--- config.mk ---
export PLATFORM = asap7
export DESIGN_NAME = riscv_pd_ras
export DESIGN_NICKNAME = d
export VERILOG_FILES = /design/src/rtl/riscv_pd_ras_pkg.sv /design/src/rtl/riscv_pd_ras_ras.sv /design/src/rtl/riscv_pd_ras.sv
export SDC_FILE = /design/constraint.sdc
export NUM_CORES = 1
export LEC_CHECK = 0
export ABC_CLOCK_PERIOD_IN_PS = 690
export BUFFER_PORTS_ARGS = -buffer_cell BUFx2_ASAP7_75t_R
export CAP_MARGIN = 40
export CORE_MARGIN = 1
export CORE_UTILIZATION = 56
export CORNER = WC
export DETAILED_ROUTE_END_ITERATION = 6
export PLACE_DENSITY = 0.88
export SLEW_MARGIN = 20
export SYNTH_ARGS = -nofsm -noshare
export SYNTH_HDL_FRONTEND = slang
export SYNTH_SLANG_ARGS = --single-unit
--- constraint.sdc ---
# times in ps, capacitances in fF
create_clock -name clk_i -period 690 [get_ports clk_i]
set_input_delay 34.5 -clock clk_i [delete_from_list [all_inputs] [get_ports clk_i]]
set_output_delay 34.5 -clock clk_i [all_outputs]
set_load 1 [all_outputs]
--- src/rtl/riscv_pd_ras_pkg.sv ---
// riscv_pd_ras_pkg: shared types and opcode constants for the pre-decode stage.
package riscv_pd_ras_pkg;
    localparam int ILEN = 32;
    localparam logic [ILEN-1:0] INSTR_NOP = 32'h0000_0013;
    localparam logic [6:2] OPC_JAL    = 5'b11011;
    localparam logic [6:2] OPC_JALR   = 5'b11001;
    localparam logic [6:2] OPC_BRANCH = 5'b11000;
    localparam logic [4:0] REG_RA = 5'd1;
    localparam logic [4:0] REG_T0 = 5'd5;
    typedef logic [4:0] rsd_t;
    typedef struct packed {
        logic            bubble;
        logic [ILEN-1:0] instr;
    } instruction_t;
    typedef struct packed {
        logic breakpoint;
        logic illegal_instruction;
        logic misaligned_instruction;
    } exceptions_t;
    function automatic logic is_link(input rsd_t r);
        return r == REG_RA || r == REG_T0;
    endfunction
endpackage

--- src/rtl/riscv_pd_ras_ras.sv ---
// riscv_ras: circular return-address stack; overflow silently drops the oldest entry.
module riscv_ras #(
    parameter int XLEN  = 32,
    parameter int DEPTH = 4
) (
    input  logic            clk_i,
    input  logic            rst_ni,
    input  logic            clear_i,
    input  logic            push_i,
    input  logic            pop_i,
    input  logic            pushpop_i,
    input  logic [XLEN-1:0] data_i,
    output logic [XLEN-1:0] tos_o,
    output logic            empty_o
);
    localparam int AW = $clog2(DEPTH);
    logic [AW-1:0] tos, tos_nxt;
    logic [AW:0]   cnt;
    logic [XLEN-1:0] stack [DEPTH];
    logic do_push, do_pop, do_over;
    // a pop-then-push on an empty stack degenerates into a plain push
    assign do_push = push_i | (pushpop_i & empty_o);
    assign do_pop  = pop_i & !empty_o;
    assign do_over = pushpop_i & !empty_o;
    assign tos_nxt = tos + 1'b1;
    assign tos_o   = stack[tos];
    assign empty_o = cnt == '0;
    always_ff @(posedge clk_i, negedge rst_ni)
        if (!rst_ni) begin
            tos <= '0;
            cnt <= '0;
        end else if (clear_i) begin
            tos <= '0;
            cnt <= '0;
        end else if (do_push) begin
            tos <= tos_nxt;
            cnt <= cnt == (AW+1)'(DEPTH) ? cnt : cnt + 1'b1;
        end else if (do_pop) begin
            tos <= tos - 1'b1;
            cnt <= cnt - 1'b1;
        end
    always_ff @(posedge clk_i)
        if (!clear_i) begin
            if (do_push) stack[tos_nxt] <= data_i;
            else if (do_over) stack[tos] <= data_i;
        end
endmodule

--- src/rtl/riscv_pd_ras.sv ---
// riscv_pd_ras: pre-decode stage with static/BPU branch prediction and a return-address stack.
module riscv_pd_ras
    import riscv_pd_ras_pkg::*;
#(
    parameter int              XLEN      = 32,
    parameter logic [XLEN-1:0] PC_INIT   = 'h200,
    parameter bit              HAS_BPU   = 0,
    parameter bit              HAS_RAS   = 1,
    parameter int              RAS_DEPTH = 4
) (
    input  logic            clk_i,
    input  logic            rst_ni,
    input  logic            id_stall_i,
    input  logic            du_stall_i,
    input  logic            bu_flush_i,
    input  logic            st_flush_i,
    input  logic [XLEN-1:0] bu_nxt_pc_i,
    input  logic [XLEN-1:0] st_nxt_pc_i,
    input  logic [1:0]      bp_bp_predict_i,
    input  logic [XLEN-1:0] if_pc_i,
    input  instruction_t    if_insn_i,
    input  exceptions_t     if_exceptions_i,
    input  logic            dbg_if_i,
    output logic            pd_stall_o,
    output logic            pd_flush_o,
    output rsd_t            pd_rs1_o,
    output rsd_t            pd_rs2_o,
    output logic [XLEN-1:0] pd_nxt_pc_o,
    output logic            pd_latch_nxt_pc_o,
    output logic [1:0]      pd_bp_predict_o,
    output logic [XLEN-1:0] pd_pc_o,
    output instruction_t    pd_insn_o,
    output exceptions_t     pd_exceptions_o,
    output logic            dbg_pd_o
);
    logic [ILEN-1:0] insn;
    logic [XLEN-1:0] imm_uj, imm_sb, ras_tos;
    logic valid, accept, is_jal, is_jalr, is_branch, rd_link, rs1_link, is_ret;
    logic taken, dtaken, ras_empty, ras_push, ras_pop, ras_pushpop;
    logic [1:0] bits;
    rsd_t rd, rs1;
    assign insn       = if_insn_i.instr;
    assign rd         = insn[11:7];
    assign rs1        = insn[19:15];
    assign pd_rs1_o   = rs1;
    assign pd_rs2_o   = insn[24:20];
    assign pd_stall_o = id_stall_i;
    assign pd_flush_o = bu_flush_i | st_flush_i;
    assign valid      = !if_insn_i.bubble;
    assign accept     = valid & !id_stall_i & !du_stall_i & !pd_flush_o;
    assign is_jal     = insn[1:0] == 2'b11 && insn[6:2] == OPC_JAL;
    assign is_jalr    = insn[1:0] == 2'b11 && insn[6:2] == OPC_JALR && insn[14:12] == 3'b000;
    assign is_branch  = insn[1:0] == 2'b11 && insn[6:2] == OPC_BRANCH;
    assign rd_link    = is_link(rd);
    assign rs1_link   = is_link(rs1);
    assign is_ret     = !rd_link & rs1_link;
    assign imm_uj     = {{(XLEN-20){insn[31]}}, insn[19:12], insn[20], insn[30:21], 1'b0};
    assign imm_sb     = {{(XLEN-12){insn[31]}}, insn[7], insn[30:25], insn[11:8], 1'b0};
    always_comb begin
        taken       = 1'b0;
        bits        = 2'b00;
        pd_nxt_pc_o = 'x;
        if (valid && is_jal) begin
            taken       = 1'b1;
            bits        = 2'b10;
            pd_nxt_pc_o = if_pc_i + imm_uj;
        end else if (valid && is_branch) begin
            taken       = HAS_BPU ? bp_bp_predict_i[1] : imm_sb[XLEN-1];
            bits        = HAS_BPU ? bp_bp_predict_i : {imm_sb[XLEN-1], 1'b0};
            pd_nxt_pc_o = if_pc_i + imm_sb;
        end else if (valid && is_jalr && is_ret && !ras_empty) begin
            taken       = 1'b1;
            bits        = 2'b10;
            pd_nxt_pc_o = ras_tos;
        end
    end
    assign pd_latch_nxt_pc_o = taken & !dtaken;
    assign ras_push    = accept & ((is_jal & rd_link) | (is_jalr & rd_link & (!rs1_link | rs1 == rd)));
    assign ras_pop     = accept & is_jalr & is_ret;
    assign ras_pushpop = accept & is_jalr & rd_link & rs1_link & rs1 != rd;
    generate
        if (HAS_RAS) begin : g_ras
            riscv_ras #(.XLEN(XLEN), .DEPTH(RAS_DEPTH)) u_ras (
                .clk_i     (clk_i),
                .rst_ni    (rst_ni),
                .clear_i   (st_flush_i),
                .push_i    (ras_push),
                .pop_i     (ras_pop),
                .pushpop_i (ras_pushpop),
                .data_i    (if_pc_i + XLEN'(4)),
                .tos_o     (ras_tos),
                .empty_o   (ras_empty)
            );
        end else begin : g_no_ras
            assign ras_tos   = '0;
            assign ras_empty = 1'b1;
        end
    endgenerate
    always_ff @(posedge clk_i, negedge rst_ni)
        if (!rst_ni) begin
            pd_pc_o          <= PC_INIT;
            pd_insn_o.bubble <= 1'b1;
            pd_insn_o.instr  <= INSTR_NOP;
            pd_exceptions_o  <= '0;
            pd_bp_predict_o  <= 2'b00;
            dbg_pd_o         <= 1'b0;
            dtaken           <= 1'b0;
        end else begin
            pd_pc_o          <= st_flush_i ? st_nxt_pc_i : bu_flush_i ? bu_nxt_pc_i : id_stall_i ? pd_pc_o : if_pc_i;
            pd_insn_o.bubble <= pd_flush_o | du_stall_i | (id_stall_i ? pd_insn_o.bubble : if_insn_i.bubble);
            pd_insn_o.instr  <= id_stall_i ? pd_insn_o.instr : if_insn_i.instr;
            pd_exceptions_o  <= pd_flush_o ? '0 : id_stall_i ? pd_exceptions_o : if_exceptions_i;
            pd_bp_predict_o  <= id_stall_i ? pd_bp_predict_o : bits;
            dbg_pd_o         <= dbg_if_i;
            dtaken           <= taken & !pd_flush_o;
        end
endmodule

# After elaboration in Yosys (flattened, before gate mapping)

Memories as Yosys holds them, arrays and structs flattened.
Index checks and enable logic that the tools add are counted.

Reduce and logical (&&, ||, !) cells: 24
$add $sub $neg: 7
Magnitude comparators: 0
Eq/ne operators: 14
$mul: 0
Bitwise gates (word level): 24
Muxes and demuxes: 32
Shifts and indexed selects: 0
Div/mod/pow operators: 0

Operators by type and width:

| kind                    | count |
|---|---|
| $mux W32                | 7 |
| $add A32 B32 Y32        | 2 |
| $add A32 B3 Y32 const B | 1 |
| $reduce_or A32 Y1       | 1 |
| $and A1 B1 Y1           | 18 |
| $mux W3                 | 6 |
| $eq A5 B5 Y1 const B    | 3 |
| $mux W2                 | 7 |
| $mux W1                 | 12 |
| $eq A5 B1 Y1 const B    | 2 |
| $eq A5 B3 Y1 const B    | 2 |
| $logic_and A1 B1 Y1     | 9 |
| $logic_not A1 Y1        | 8 |
| $logic_not A3 Y1        | 2 |
| $or A1 B1 Y1            | 6 |
| $eq A5 B5 Y1            | 1 |
| $ne A5 B5 Y1            | 1 |
| $add A3 B1 Y3 const B   | 1 |
| $eq A3 B3 Y1 const B    | 1 |
| $ne A3 B1 Y1 const B    | 1 |
| $ne A3 B3 Y1 const B    | 1 |
| $reduce_bool A3 Y1      | 1 |
| $sub A3 B1 Y3 const B   | 1 |
| $add A2 B1 Y2 const B   | 1 |
| other kinds (5)         | 6 |

Word-level logic and storage cells: 113
Memory bits (writable): 128
Input port bits: 141
Memories kept: 1
Bits in latches: 0
ROM bits: 0
Flip-flop bits (word level): 77

Memory list:

| name              | depth | bits a word | read ports | clocked after Yosys merged registers in | wr ports | line                   | text |
|---|---|---|---|---|---|---|---|
| g_ras.u_ras.stack | 4     | 32          | 1          | 0                                       | 1        | riscv_pd_ras_ras.sv:19 | `logic [XLEN-1:0] stack [DEPTH];` |

# Depth between registers and ports, before layout

Gate-level depths: netlist (run 1).

Word-level depth: 15
Gate-level depth with buffers: 13

# Modules after synthesis

A second synthesis (run 1) with hierarchy kept.

Cell total of the unflattened synthesis: 1811
Area, all modules: 219.108 um^2

Modules (own cells, without submodules):

| module       | cells each | times used | area an instance (um^2) |
|---|---|---|---|
| riscv_pd_ras | 1131       | 1          | 129.427 |
| riscv_ras    | 680        | 1          | 89.682 |

# Worst setup path before layout (run 1)

No wires, ideal clock.

Path type: in2reg
From: input port id_stall_i
To: memory g_ras.u_ras.stack[3][27]
Stages on the path: 13
Setup slack: 66.2 ps
Library setup time: 28.2 ps
Data arrival time: 595.6 ps
Data required time: 661.8 ps
Cell sequence: BUFx6f OR5x1 OR5x1 BUFx3 OR4x1 OA21x2 XNOR2x1 NAND2x1 OR2x2 BUFx6f BUFx4f NAND2x1 OA21x2

Longest elaborated chain between the ends: 15
Elaborated cells between the ends (all ways): 22
Those cells by class: mux (9); bitwise (11); reduce/logical (2)

RTL lines:

| item                                                | line                                           | text |
|---|---|---|
| start: declaration                                  | riscv_pd_ras.sv:13                             | `input logic id_stall_i,` |
| $logic_not A1 Y1 *                                  | riscv_pd_ras.sv:50                             | `assign accept = valid & !id_stall_i & !du_stall_i & !pd_flush_o;` |
| $and A1 B1 Y1 * (3 in series)                       | riscv_pd_ras.sv:50                             |  |
| $and A1 B1 Y1 (4 in series)                         | riscv_pd_ras.sv:80                             | `assign ras_pushpop = accept & is_jalr & rd_link & rs1_link & rs1 != rd;` |
| $and A1 B1 Y1, on equally long branches             | riscv_pd_ras_ras.sv:24, riscv_pd_ras_ras.sv:22 |  |
| $mux W1 or $or A1 B1 Y1 (tied branches)             | riscv_pd_ras_ras.sv:45, riscv_pd_ras_ras.sv:22 |  |
| $mux W1                                             | riscv_pd_ras_ras.sv:44                         | `if (do_push) stack[tos_nxt] <= data_i;` |
| $mux W1                                             | riscv_pd_ras_ras.sv:43                         | `if (!clear_i) begin` |
| $mux W1 (not written as such)                       | riscv_pd_ras_ras.sv:45                         | `else if (do_over) stack[tos] <= data_i;` |
| $reduce_or A32 Y1 (no source line)                  | -                                              |  |
| $mux W2 (no source line) or $mux W1 (tied branches) | -                                              |  |
| end: declaration                                    | riscv_pd_ras_ras.sv:19                         |  |

Mark *: on every way between the ends. The rest lies on a longest branch, timed or not.

# Worst setup path in the final report (run 1)

From: input port if_pc_i[1]
To: output port pd_nxt_pc_o[25]

Longest elaborated chain between the ends: 3
Elaborated cells between the ends (all ways): 4
Those cells by class: add/sub (2); mux (2)

RTL lines:

| item               | line               | text |
|---|---|---|
| start: declaration | riscv_pd_ras.sv:20 | `input logic [XLEN-1:0] if_pc_i,` |
| $add A32 B32 Y32   | riscv_pd_ras.sv:70 | `pd_nxt_pc_o = if_pc_i + imm_sb;` |
| $mux W32           | riscv_pd_ras.sv:67 | `end else if (valid && is_branch) begin` |
| $mux W32 *         | riscv_pd_ras.sv:63 | `if (valid && is_jal) begin` |
| end: declaration   | riscv_pd_ras.sv:28 | `output logic [XLEN-1:0] pd_nxt_pc_o,` |

Marks and branches as above.

==> results of run 1 <==
metrics by stage:
stage | utilization | hold WS (ps)
5_1_grt | 0.679 | 0.635
3_3_place_gp | 0.613 | 41.4
3_5_place_dp | 0.613 | 41.5
6_report | 0.679 | 6.92
2_1_floorplan | - | -8.34
4_1_cts | 0.676 | 0.312
per-layer routing:
metal | vias up | global-route usage | part of all wire
M2 | 10000 | 0.328 | 0.28
M1 | 6841 | - | -
M6 | 2 | 0 | 0.00080
M3 | 2096 | 0.322 | 0.49
M7 | - | 0.000975 | 0.00064
M5 | 10 | 0.0551 | 0.060
M4 | 385 | 0.0468 | 0.17
tightest hold or removal path: cells and delay by family:
kind	cells	cell delay (ps)
compound gates	2	51
buf+inv	2	59
simple gates	1	32
worst paths after layout:
| check | slack, ps | depth (start not counted) | to | start |
|---|---|---|---|---|
| worst max register to register | 101 | 10 | g_ras.u_ras.stack[3][0]$_DFFE_PP_ | g_ras.u_ras.cnt[2]$_DFFE_PN0P_ |
| worst max-delay path | 10 | 14 | pd_nxt_pc_o[25] | if_pc_i[1] |
| max in group asynchronous | 590 | 6 | pd_insn_o[4]$_DFFE_PN1N_ | rst_ni |
| min in group asynchronous | 16 | 6 | pd_exceptions_o[2]$_DFFE_PN0P_ | rst_ni |
| worst min register to register | 96 | 2 | g_ras.u_ras.stack[1][6]$_DFFE_PP_ | g_ras.u_ras.stack[1][6]$_DFFE_PP_ |
| worst min-delay path | 7 | 5 | dtaken$_DFF_PN0_ | if_insn_i[32] |
layout make-up:
type,instances,share of cell area
timing repair buffer,534,0.156
clock buffer,44,0.0267
tie,77,0.0131
tap,144,0.0163
inverter,185,0.0315
sequential,204,0.256
multi-input combinational,1235,0.500
clock inverter,1,0.000170
layout by cell type (no fill, tap or decap), types with 6 or more instances in the layout:
cell	netlist	routed
MAJx2	9	9
AND4x1	18	18
OA22x2	7	7
NOR2x1	53	53
XNOR2x2	76	76
BUFx2	116	509
AO21x1	195	194
INVx1	185	184
OR3x1	33	33
BUFx4f	1	6
NAND2x1	227	227
TIEHIx1	1	76
BUFx8	0	28
OAI22x1	8	8
AO22x1	7	7
DFFHQNx1	128	128
AO221x1	11	11
AO32x1	7	7
OA21x2	189	189
OR4x1	16	16
XOR2x2	43	43
DFFASRHQNx1	76	76
BUFx3	16	15
BUFx6f	5	6
BUFx5	0	6
OAI21x1	11	11
OA211x2	91	91
AOI21x1	10	10
AND3x1	64	64
OR2x2	28	28
AND2x2	93	93
flip-flops by register name (all words and copies together), names as in the netlist:
name               count
dbg_pd_o               1
dtaken                 1
g_ras.u_ras.cnt        3
g_ras.u_ras.stack    128
g_ras.u_ras.tos        2
pd_bp_predict_o        1
pd_exceptions_o        3
pd_insn_o             33
pd_pc_o               32
Yosys cell counts (5+ instances only):
cell,count,area share
INVx1,185,0.038
AO32x1,7,0.0038
AND3x1,64,0.026
AO221x1,11,0.0075
AOI22x1,5,0.0034
AO22x1,7,0.0043
NOR2x1,53,0.022
BUFx3,16,0.0065
OR5x1,5,0.0027
OR3x1,33,0.013
AND2x2,93,0.038
OA21x2,189,0.090
OA31x2,5,0.0051
AOI21x1,10,0.0054
NAND2x1,227,0.092
OA22x2,7,0.0048
AO21x1,195,0.079
XNOR2x2,76,0.057
OA211x2,91,0.049
OAI21x1,11,0.0060
BUFx6f,5,0.0034
OAI22x1,8,0.0054
AND4x1,18,0.0086
DFFHQNx1,128,0.17
BUFx2,116,0.039
DFFASRHQNx1,76,0.13
MAJx2,9,0.0055
OR2x2,28,0.011
XOR2x2,43,0.032
OR4x1,16,0.0076
report_power, final:
part | switching, W | leakage, nW | internal, W
Combinational | 0.0000882 | 2470 | 0.0000946
Sequential | 0.00000323 | 600 | 0.000260
Clock | 0.000101 | 128 | 0.000147
Total | 0.000192 | 3190 | 0.000502
what timing repair did:
| action | CTS | global route |
|---|---|---|
| endpoints found under the hold margin | 136 | 11 |
| endpoints found under the setup margin | 6 | 19 |
| setup buffers | 0 | 1 |
| hold buffers | 229 | 8 |
| cloned | 0 | 1 |
cell families after synthesis:
family | share of synthesized area
compound gates | 0.275
flops | 0.308
fa+ha+maj | 0.00740
buf+inv | 0.0912
other cells | 0.000407
simple gates | 0.229
xor+xnor | 0.0897
==> summary.txt, run 1 <==
register bit total from synthesis -> 204
Unique masters post-synth -> 50
wire per inst -> 2.57 um
Mean Syn Cell Area -> 0.122 um2
fin crit share -> 0.985
Boundary Pins -> 257
Synth warnings -> 1
final std cells w/o fill -> 2,424
Final Hold Vio Count -> 0
Row Count -> 72
area grow syn2layout -> 20.1%
worst min-delay path class -> primary input to register
GRT Overall Usage -> 0.154
Lkg Pwr -> 3190 nW
WS Path Type -> primary input to output pin
FF/Latch Area -> 66.1 um2
placed cell area -> 233 um2
WP data required -> 656 ps
Setup TNS -> 0 ps
Diodes inserted -> 0
worst endpoint data arrival time -> 645 ps
Crit path top cell by count -> BUFx2
buffers and inverters on the worst path -> 4
first-pass GRT wire length -> 9200 um
Seq/Total Area, Yosys -> 0.308
DR DRC count -> 0
Clock Path Buffers -> 3
core area -> 380 um2
vias -> 19,300
slowest stage cell on the critical path -> AO221x1
wire length on M3 -> 3040 um
vias in the first global route -> 17,300
RD Place Congestion -> 0.647
worst-skew pair later-pin latency -> 147 ps
crit path max fanout -> 4
worst vdd ir -> 1.25 mV
First DRT Iteration DRCs -> 506
crit end category -> output pin
delay-heaviest family, CP -> compound AO/OA/AOI/OAI gates
Final WS setup -> 10.3 ps
CTS sink cnt -> 204
CP Launch Type -> primary input
IO Port Bufs -> 253
share of cells above drive strength 1 -> 0.498
pwr dens -> 2700 nW/um2
worst path cell trace -> BUFx2, BUFx2, AND2x2, FAx1, INVx1, MAJx2, MAJx2, AO221x1, AOI211x1, OA21x2, AO21x1, XNOR2x2, OA222x2, BUFx2
pre-CTS WS -> 30.8 ps
Mapped Area -> 215 um2
post-DP HPWL -> 4000 um
# fillers -> 1,504
ys flop type -> DFFHQNx1
Clock Skew -> 14.8 ps
Synth async-reset ratio -> 0.373
area of the multi-input gates -> 129 um2
largest net degree at the start of global routing -> 72
Final Cell Area -> 258 um2
Synth Instances -> 1,767
WL final -> 6230 um
CTS root buffer -> BUFx4
cts bufs inserted -> 25
status -> finished clean
power consumption -> 0.000698 W
final setup vio count -> 0
Chip Width -> 21.6 um
Final min period -> 680 ps
Vias/cell -> 7.98
worst slew pin tran -> 238 ps
DP Cell Count -> 2,140
M2 WL -> 1760 um
CTS H-tree lvls -> 1
fmax -> 1470 MHz
Die ar. -> 466 um2
Chip Height -> 21.6 um
Initial Utilization -> 0.565
Slew Limit Fails -> 0
Reg clk slew, reported paths -> 24 ps
grt ovf -> 0
M4 routed wirelength -> 1040 um
Antenna Nets Post-Route -> 0
Pre-antenna DRT Iters -> 4
slowest stage delay, CP -> 66 ps
Slew headroom -> 0.255
CTS tree -> done
Max-Cap Viols -> 0
nets -> 2,405
No activity file was read; power rests on OpenSTA's default activity.
==> inputs of run 2 (changes only) <==
- CORE_UTILIZATION: 56 -> 45
- PLACE_DENSITY: 0.88 -> 0.75
==> run 2 against run 1 <==
Effect of this change:
- total power down 8.4%
- non-clock buffer count down 115
- design area down 4.0%
- worst setup slack better by 6.4 ps
- sequential power about the same
- register-to-register slack better by 16 ps
- combinational power down 9%
- global-route usage down 3.9 points
- largest cell class unchanged
- critical path depth unchanged
- fmax up 0.96%
==> summary.txt, run 2 (synthesized netlist as in run 1, its figures left out) <==
CTS tree -> done
Slew headroom -> 0.163
delay-heaviest family, CP -> compound AO/OA/AOI/OAI gates
M4 routed wirelength -> 734 um
Chip Width -> 23.8 um
Diodes inserted -> 0
first-pass GRT wire length -> 8420 um
IO Port Bufs -> 253
hold_ws -> 3.50 ps
worst endpoint data arrival time -> 639 ps
Clock Path Buffers -> 3
Antenna Nets Post-Route -> 0
CTS H-tree lvls -> 1
vias in the first global route -> 15,600
worst path cell trace -> BUFx2, BUFx2, AND2x2, FAx1, INVx1, OA211x2, OA211x2, OA31x2, OA22x2, AO21x1, OAI22x1, XNOR2x2, OA222x2, BUFx2
Vias/cell -> 7.67
Crit path top cell by count -> BUFx2
Die ar. -> 569 um2
Largest register FFs -> 128
combinational fraction of design power -> 0.264
RSZ-0062 raised after global routing -> no
Chip Height -> 23.8 um
Largest Register -> g_ras.u_ras.stack
worst min-delay path class -> primary input to register
power share of the sequential group -> 0.413
core area -> 471 um2
WP data required -> 656 ps
top flop regs -> g_ras.u_ras.stack: 128 flops, pd_insn_o: 33 flops, pd_pc_o: 32 flops
WL final -> 5620 um
RD Place Congestion -> 0.604
First DRT Iteration DRCs -> 434
Reg clk slew, reported paths -> 23 ps
Clock Skew -> 8.92 ps
worst vdd ir -> 3.47 mV
nets -> 2,278
area grow syn2layout -> 15.3%
share of cells above drive strength 1 -> 0.465
worst slew pin tran -> 268 ps
fin crit share -> 0.976
slowest stage cell on the critical path -> XNOR2x2
Layout Utilization -> 0.525
final std cells w/o fill -> 2,301
Row Count -> 80
Max-Cap Viols -> 0
DR DRC count -> 0
CTS root buffer -> BUFx8
slowest stage delay, CP -> 66 ps
Boundary Pins -> 257
Lkg Pwr -> 3040 nW
fmax -> 1490 MHz
buffers and inverters on the worst path -> 4
wire length on M3 -> 2650 um
Switching Power -> 0.000182 W
worst-skew pair later-pin latency -> 114 ps
commonest cells after routing, fill and taps aside -> BUFx2 (392), NAND2x1 (227), AO21x1 (195)
Initial Utilization -> 0.456
WS Path Type -> primary input to output pin
GRT Overall Usage -> 0.115
wire per inst -> 2.44 um
Final Hold Vio Count -> 0
crit path max fanout -> 3
grt ovf -> 0
crit end category -> output pin
vias -> 17,600
r2r setup slk -> 117 ps
post-DP HPWL -> 4100 um
Pre-antenna DRT Iters -> 4
Net Sw Frac -> 0.285
pwr dens -> 2580 nW/um2
CP Launch Type -> primary input
DP Cell Count -> 2,155
# fillers -> 2,301
Slew Limit Fails -> 0
CTS sink cnt -> 204
Setup TNS -> 0 ps
cts bufs inserted -> 13
Int Power -> 0.000454 W
M2 WL -> 1970 um
final setup vio count -> 0
largest net degree at the start of global routing -> 85
Clk pwr share -> 0.323
Final min period -> 673 ps
status -> finished clean
most common cell after layout, fill and taps aside -> BUFx2
## run 2: layout make-up
class	instances	area [um2]	share of cell area
repair buffers	419	31.5	0.127
flip-flops and latches	204	66.1	0.267
multi-input cells	1235	129	0.521
tie cells	77	3.37	0.0136
clock buffers	18	4.51	0.0182
clock inverters	3	0.292	0.00118
well taps	160	4.67	0.0188
inverters	185	8.11	0.0327
## run 2: per-layer routing
metal | global-route usage | part of all wire
M7 | 0 | 0
M6 | 0 | 0
M5 | 0.0301 | 0.046
M4 | 0.0274 | 0.13
M3 | 0.230 | 0.47
M2 | 0.273 | 0.35
## run 2: final timing paths
path,start,end,depth (start not counted)
setup / recovery,if_insn_i[8],pd_nxt_pc_o[25],14
hold / removal,if_exceptions_i[2],pd_exceptions_o[2]$_DFFE_PN0P_,4
setup reg to reg,g_ras.u_ras.cnt[2]$_DFFE_PN0P_,g_ras.u_ras.stack[1][23]$_DFFE_PP_,8
hold reg to reg,g_ras.u_ras.stack[1][10]$_DFFE_PP_,g_ras.u_ras.stack[1][10]$_DFFE_PP_,2
max in group asynchronous,rst_ni,pd_pc_o[26]$_DFFE_PN0P_,5
min in group asynchronous,rst_ni,pd_pc_o[9]$_DFFE_PN1P_,5
## run 2: metrics by stage
step | total power, W | setup slack, ps | instance area (um2)
5_1_grt | 0.000656 | 2.67 | 248
3_3_place_gp | 0.000427 | 47.4 | 234
6_report | 0.000639 | 16.7 | 248
3_5_place_dp | 0.000428 | 45.2 | 234
2_1_floorplan | 0.000388 | 66.2 | 218
4_1_cts | 0.000638 | 21.4 | 247
## run 2: power by group through the flow
stage | logic, W | registers, W | clock network (W)
after global routing | 0.000175 | 0.000264 | 0.000216
after CTS | 0.000166 | 0.000264 | 0.000208
final | 0.000169 | 0.000264 | 0.000207
after floorplan | 0.000117 | 0.000271 | 0
after detailed placement | 0.000157 | 0.000271 | 0
after global placement | 0.000156 | 0.000271 | 0
## run 2: repair_timing
action	CTS	global route
setup buffers	0	0
endpoints found under the hold margin	116	10
hold buffers	115	10
## run 2: worst register-to-register path: cells and delay by family, from the launching register on
| family | cells | stage delay, ps |
|---|---|---|
| AND/OR/NAND/NOR | 4 | 230 |
| AO/OA/AOI/OAI | 2 | 87 |
| XOR/XNOR | 1 | 55 |
| buffers and inverters | 1 | 63 |
| flip-flops | 1 | 116 |
==> inputs of run 3 (changes only) <==
- ABC_AREA: not set -> 1
- CTS_CLUSTER_DIAMETER: not set -> 30
==> run 3 against run 2 <==
Effect of this change:
- die area grew 5.0%
- register-to-register slack lost 27 ps
- synthesized area grew 5.5%
- fmax grew 4.4%
- hold slack lost 2.5 ps
- first-iteration DRC count shrank 16%
- non-clock buffer count grew 7
- total power grew 2.5%
- sequential share of layout area shrank 1.4 points
- sequential power is essentially flat
- clock power shrank 6%
==> summary.txt, run 3 <==
status -> finished clean
worst-skew pair later-pin latency -> 114 ps
Seq/Total Area, Yosys -> 0.292
register bit total from synthesis -> 204
share of cells above drive strength 1 -> 0.355
pre-CTS WS -> 64.2 ps
Die ar. -> 597 um2
Pre-antenna DRT Iters -> 4
area of the multi-input gates -> 141 um2
fmax -> 1550 MHz
Setup TNS -> 0 ps
IO Port Bufs -> 253
M2 WL -> 2060 um
Final Hold Vio Count -> 0
post-DP HPWL -> 4790 um
Slew headroom -> 0.203
Chip Width -> 24.4 um
first-pass GRT wire length -> 9410 um
Clock Path Buffers -> 3
Antenna Nets Post-Route -> 0
buffers and inverters on the worst path -> 3
wire length on M3 -> 3190 um
post-CTS setup buffers -> 0
area grow syn2layout -> 15.3%
worst vdd ir -> 1.46 mV
Synth async-reset ratio -> 0.373
Unique masters post-synth -> 44
crit path from -> g_ras.u_ras.tos[1]$_DFFE_PN0P_
Mapped Area -> 227 um2
wire per inst -> 2.59 um
post-synth top area cell -> DFFHQNx1
worst slew pin tran -> 255 ps
WP data required -> 656 ps
crit path max fanout -> 27
crit end category -> output pin
DR DRC count -> 0
Highest Signal Layer -> M6
hold_buf cts -> 133
synth cell count leaders -> AO21x1 (304), INVx1 (215), OAI21x1 (204)
First DRT Iteration DRCs -> 366
Layout Utilization -> 0.528
share of the synthesized area in the top cell type -> 0.165
nets -> 2,413
hold path start -> if_pc_i[1]
# fillers -> 2,426
WL final -> 6330 um
RSZ-0062 raised after global routing -> no
grt ovf -> 0
CTS sink cnt -> 204
FF/Latch Area -> 66.1 um2
most common cell in the netlist -> AO21x1
worst min-delay path class -> primary input to register
dominant cells by area after synthesis -> DFFHQNx1 (16%), DFFASRHQNx1 (13%), AO21x1 (12%), OAI21x1 (11%), NAND2x1 (5.4%)
cts bufs inserted -> 13
Max-Cap Viols -> 0
Synth warnings -> 1
vias -> 18,800
ys flop type -> DFFHQNx1
commonest cells after routing, fill and taps aside -> BUFx2 (411), AO21x1 (304), INVx1 (210)
slowest stage cell on the critical path -> DFFASRHQNx1
core area -> 495 um2
Clock Skew -> 8.95 ps
Vias/cell -> 7.69
Crit path top cell by count -> AO21x1
Boundary Pins -> 257
CTS H-tree lvls -> 1
M4 routed wirelength -> 780 um
Row Count -> 82
RD Place Congestion -> 0.609
pwr dens -> 2510 nW/um2
Lkg Pwr -> 3030 nW
worst path cell trace -> INVx1, BUFx2, AO21x1, AO21x1, AO21x1, OA21x2, NAND2x1, OA21x2, BUFx2
Largest register FFs -> 128
fin crit share -> 0.935
final setup vio count -> 0
Reg2Reg Launch Point -> g_ras.u_ras.cnt[0]$_DFFE_PN0P_
CTS tree -> done
Chip Height -> 24.4 um
Synth Instances -> 1,876
slowest stage delay, CP -> 113 ps
GRT Overall Usage -> 0.125
delay-heaviest family, CP -> compound AO/OA/AOI/OAI gates
vias in the first global route -> 17,400
Reg clk slew, reported paths -> 24 ps
top flop regs -> g_ras.u_ras.stack: 128 flops, pd_insn_o: 33 flops, pd_pc_o: 32 flops
Final min period -> 645 ps
Diodes inserted -> 0
Largest Register -> g_ras.u_ras.stack
Slew Limit Fails -> 0
CTS root buffer -> BUFx8
CP Launch Type -> register
worst endpoint data arrival time -> 610 ps
WS Path Type -> register to output pin
Initial Utilization -> 0.458
Final WS setup -> 45.0 ps
Mean Syn Cell Area -> 0.121 um2
largest net degree at the start of global routing -> 61
most common cell after layout, fill and taps aside -> BUFx2
==> run 3: power by group <==
part	leakage (nW)	switching, W	internal, W
logic	2340	0.000102	0.0000885
clock network	93.1	0.0000931	0.000102
registers	594	0.00000389	0.000262
total	3030	0.000199	0.000453
==> run 3: final cells by class <==
cell class	count	share of cell area
Multi-Input combinational cell	1329	0.539
Sequential cell	204	0.253
Timing Repair Buffer	426	0.122
Inverter	219	0.0375
Tap cell	164	0.0183
Clock buffer	19	0.0167
Tie cell	77	0.0129
Clock inverter	2	0.000558
==> run 3: cells by family after synthesis <==
logic type / share of synthesized area
adders and majority gates: 0.00528
buffers and inverters: 0.0860
DFF: 0.292
xor gates and xnor gates: 0.0743
and+or+nand+nor: 0.190
other: 0.000386
AOI/OAI and AO/OA: 0.352
==> run 3: per-stage QoR <==
stage / instance area, um2 / hold slack [ps] / total power (W) / instances
2_1_floorplan: 230 / -8.34 / 0.000408 / 1951
3_3_place_gp: 247 / 41.6 / 0.000450 / 2284
3_5_place_dp: 247 / 41.9 / 0.000452 / 2284
4_1_cts: 261 / 0.0380 / 0.000653 / 2438
5_1_grt: 261 / 0.0274 / 0.000670 / 2440
6_report: 261 / 1.04 / 0.000655 / 2440
==> run 3: worst reg2reg max path, stage delays in order, from the launching register on <==
cell and delay, ps:
DFFASRHQNx1 109, AND3x1 72, NOR2x1 39, NAND3x2 46
XOR2x2 61, NOR2x2 49, NAND2x2 81, BUFx6f 70
NAND2x1 31, OAI21x1 14
==> run 3: worst paths after layout <==
kind	end	slack (ps)	cells after the start
worst max-delay path	pd_nxt_pc_o[14]	45	9
worst min-delay path	g_ras.u_ras.stack[3][1]$_DFFE_PP_	1	4
worst max register to register	g_ras.u_ras.stack[0][1]$_DFFE_PP_	89	9
worst min register to register	g_ras.u_ras.stack[3][23]$_DFFE_PP_	75	1
max in group asynchronous	pd_insn_o[17]$_DFFE_PN0N_	583	5
min in group asynchronous	pd_exceptions_o[0]$_DFFE_PN0P_	18	5
==> run 3: per-layer routing <==
layer / vias to the layer above / GRT usage
M7: - / 0
M6: 0 / 0
M5: 3 / 0.0363
M4: 237 / 0.0238
M3: 1448 / 0.270
M2: 10100 / 0.277
M1: 6955 / -
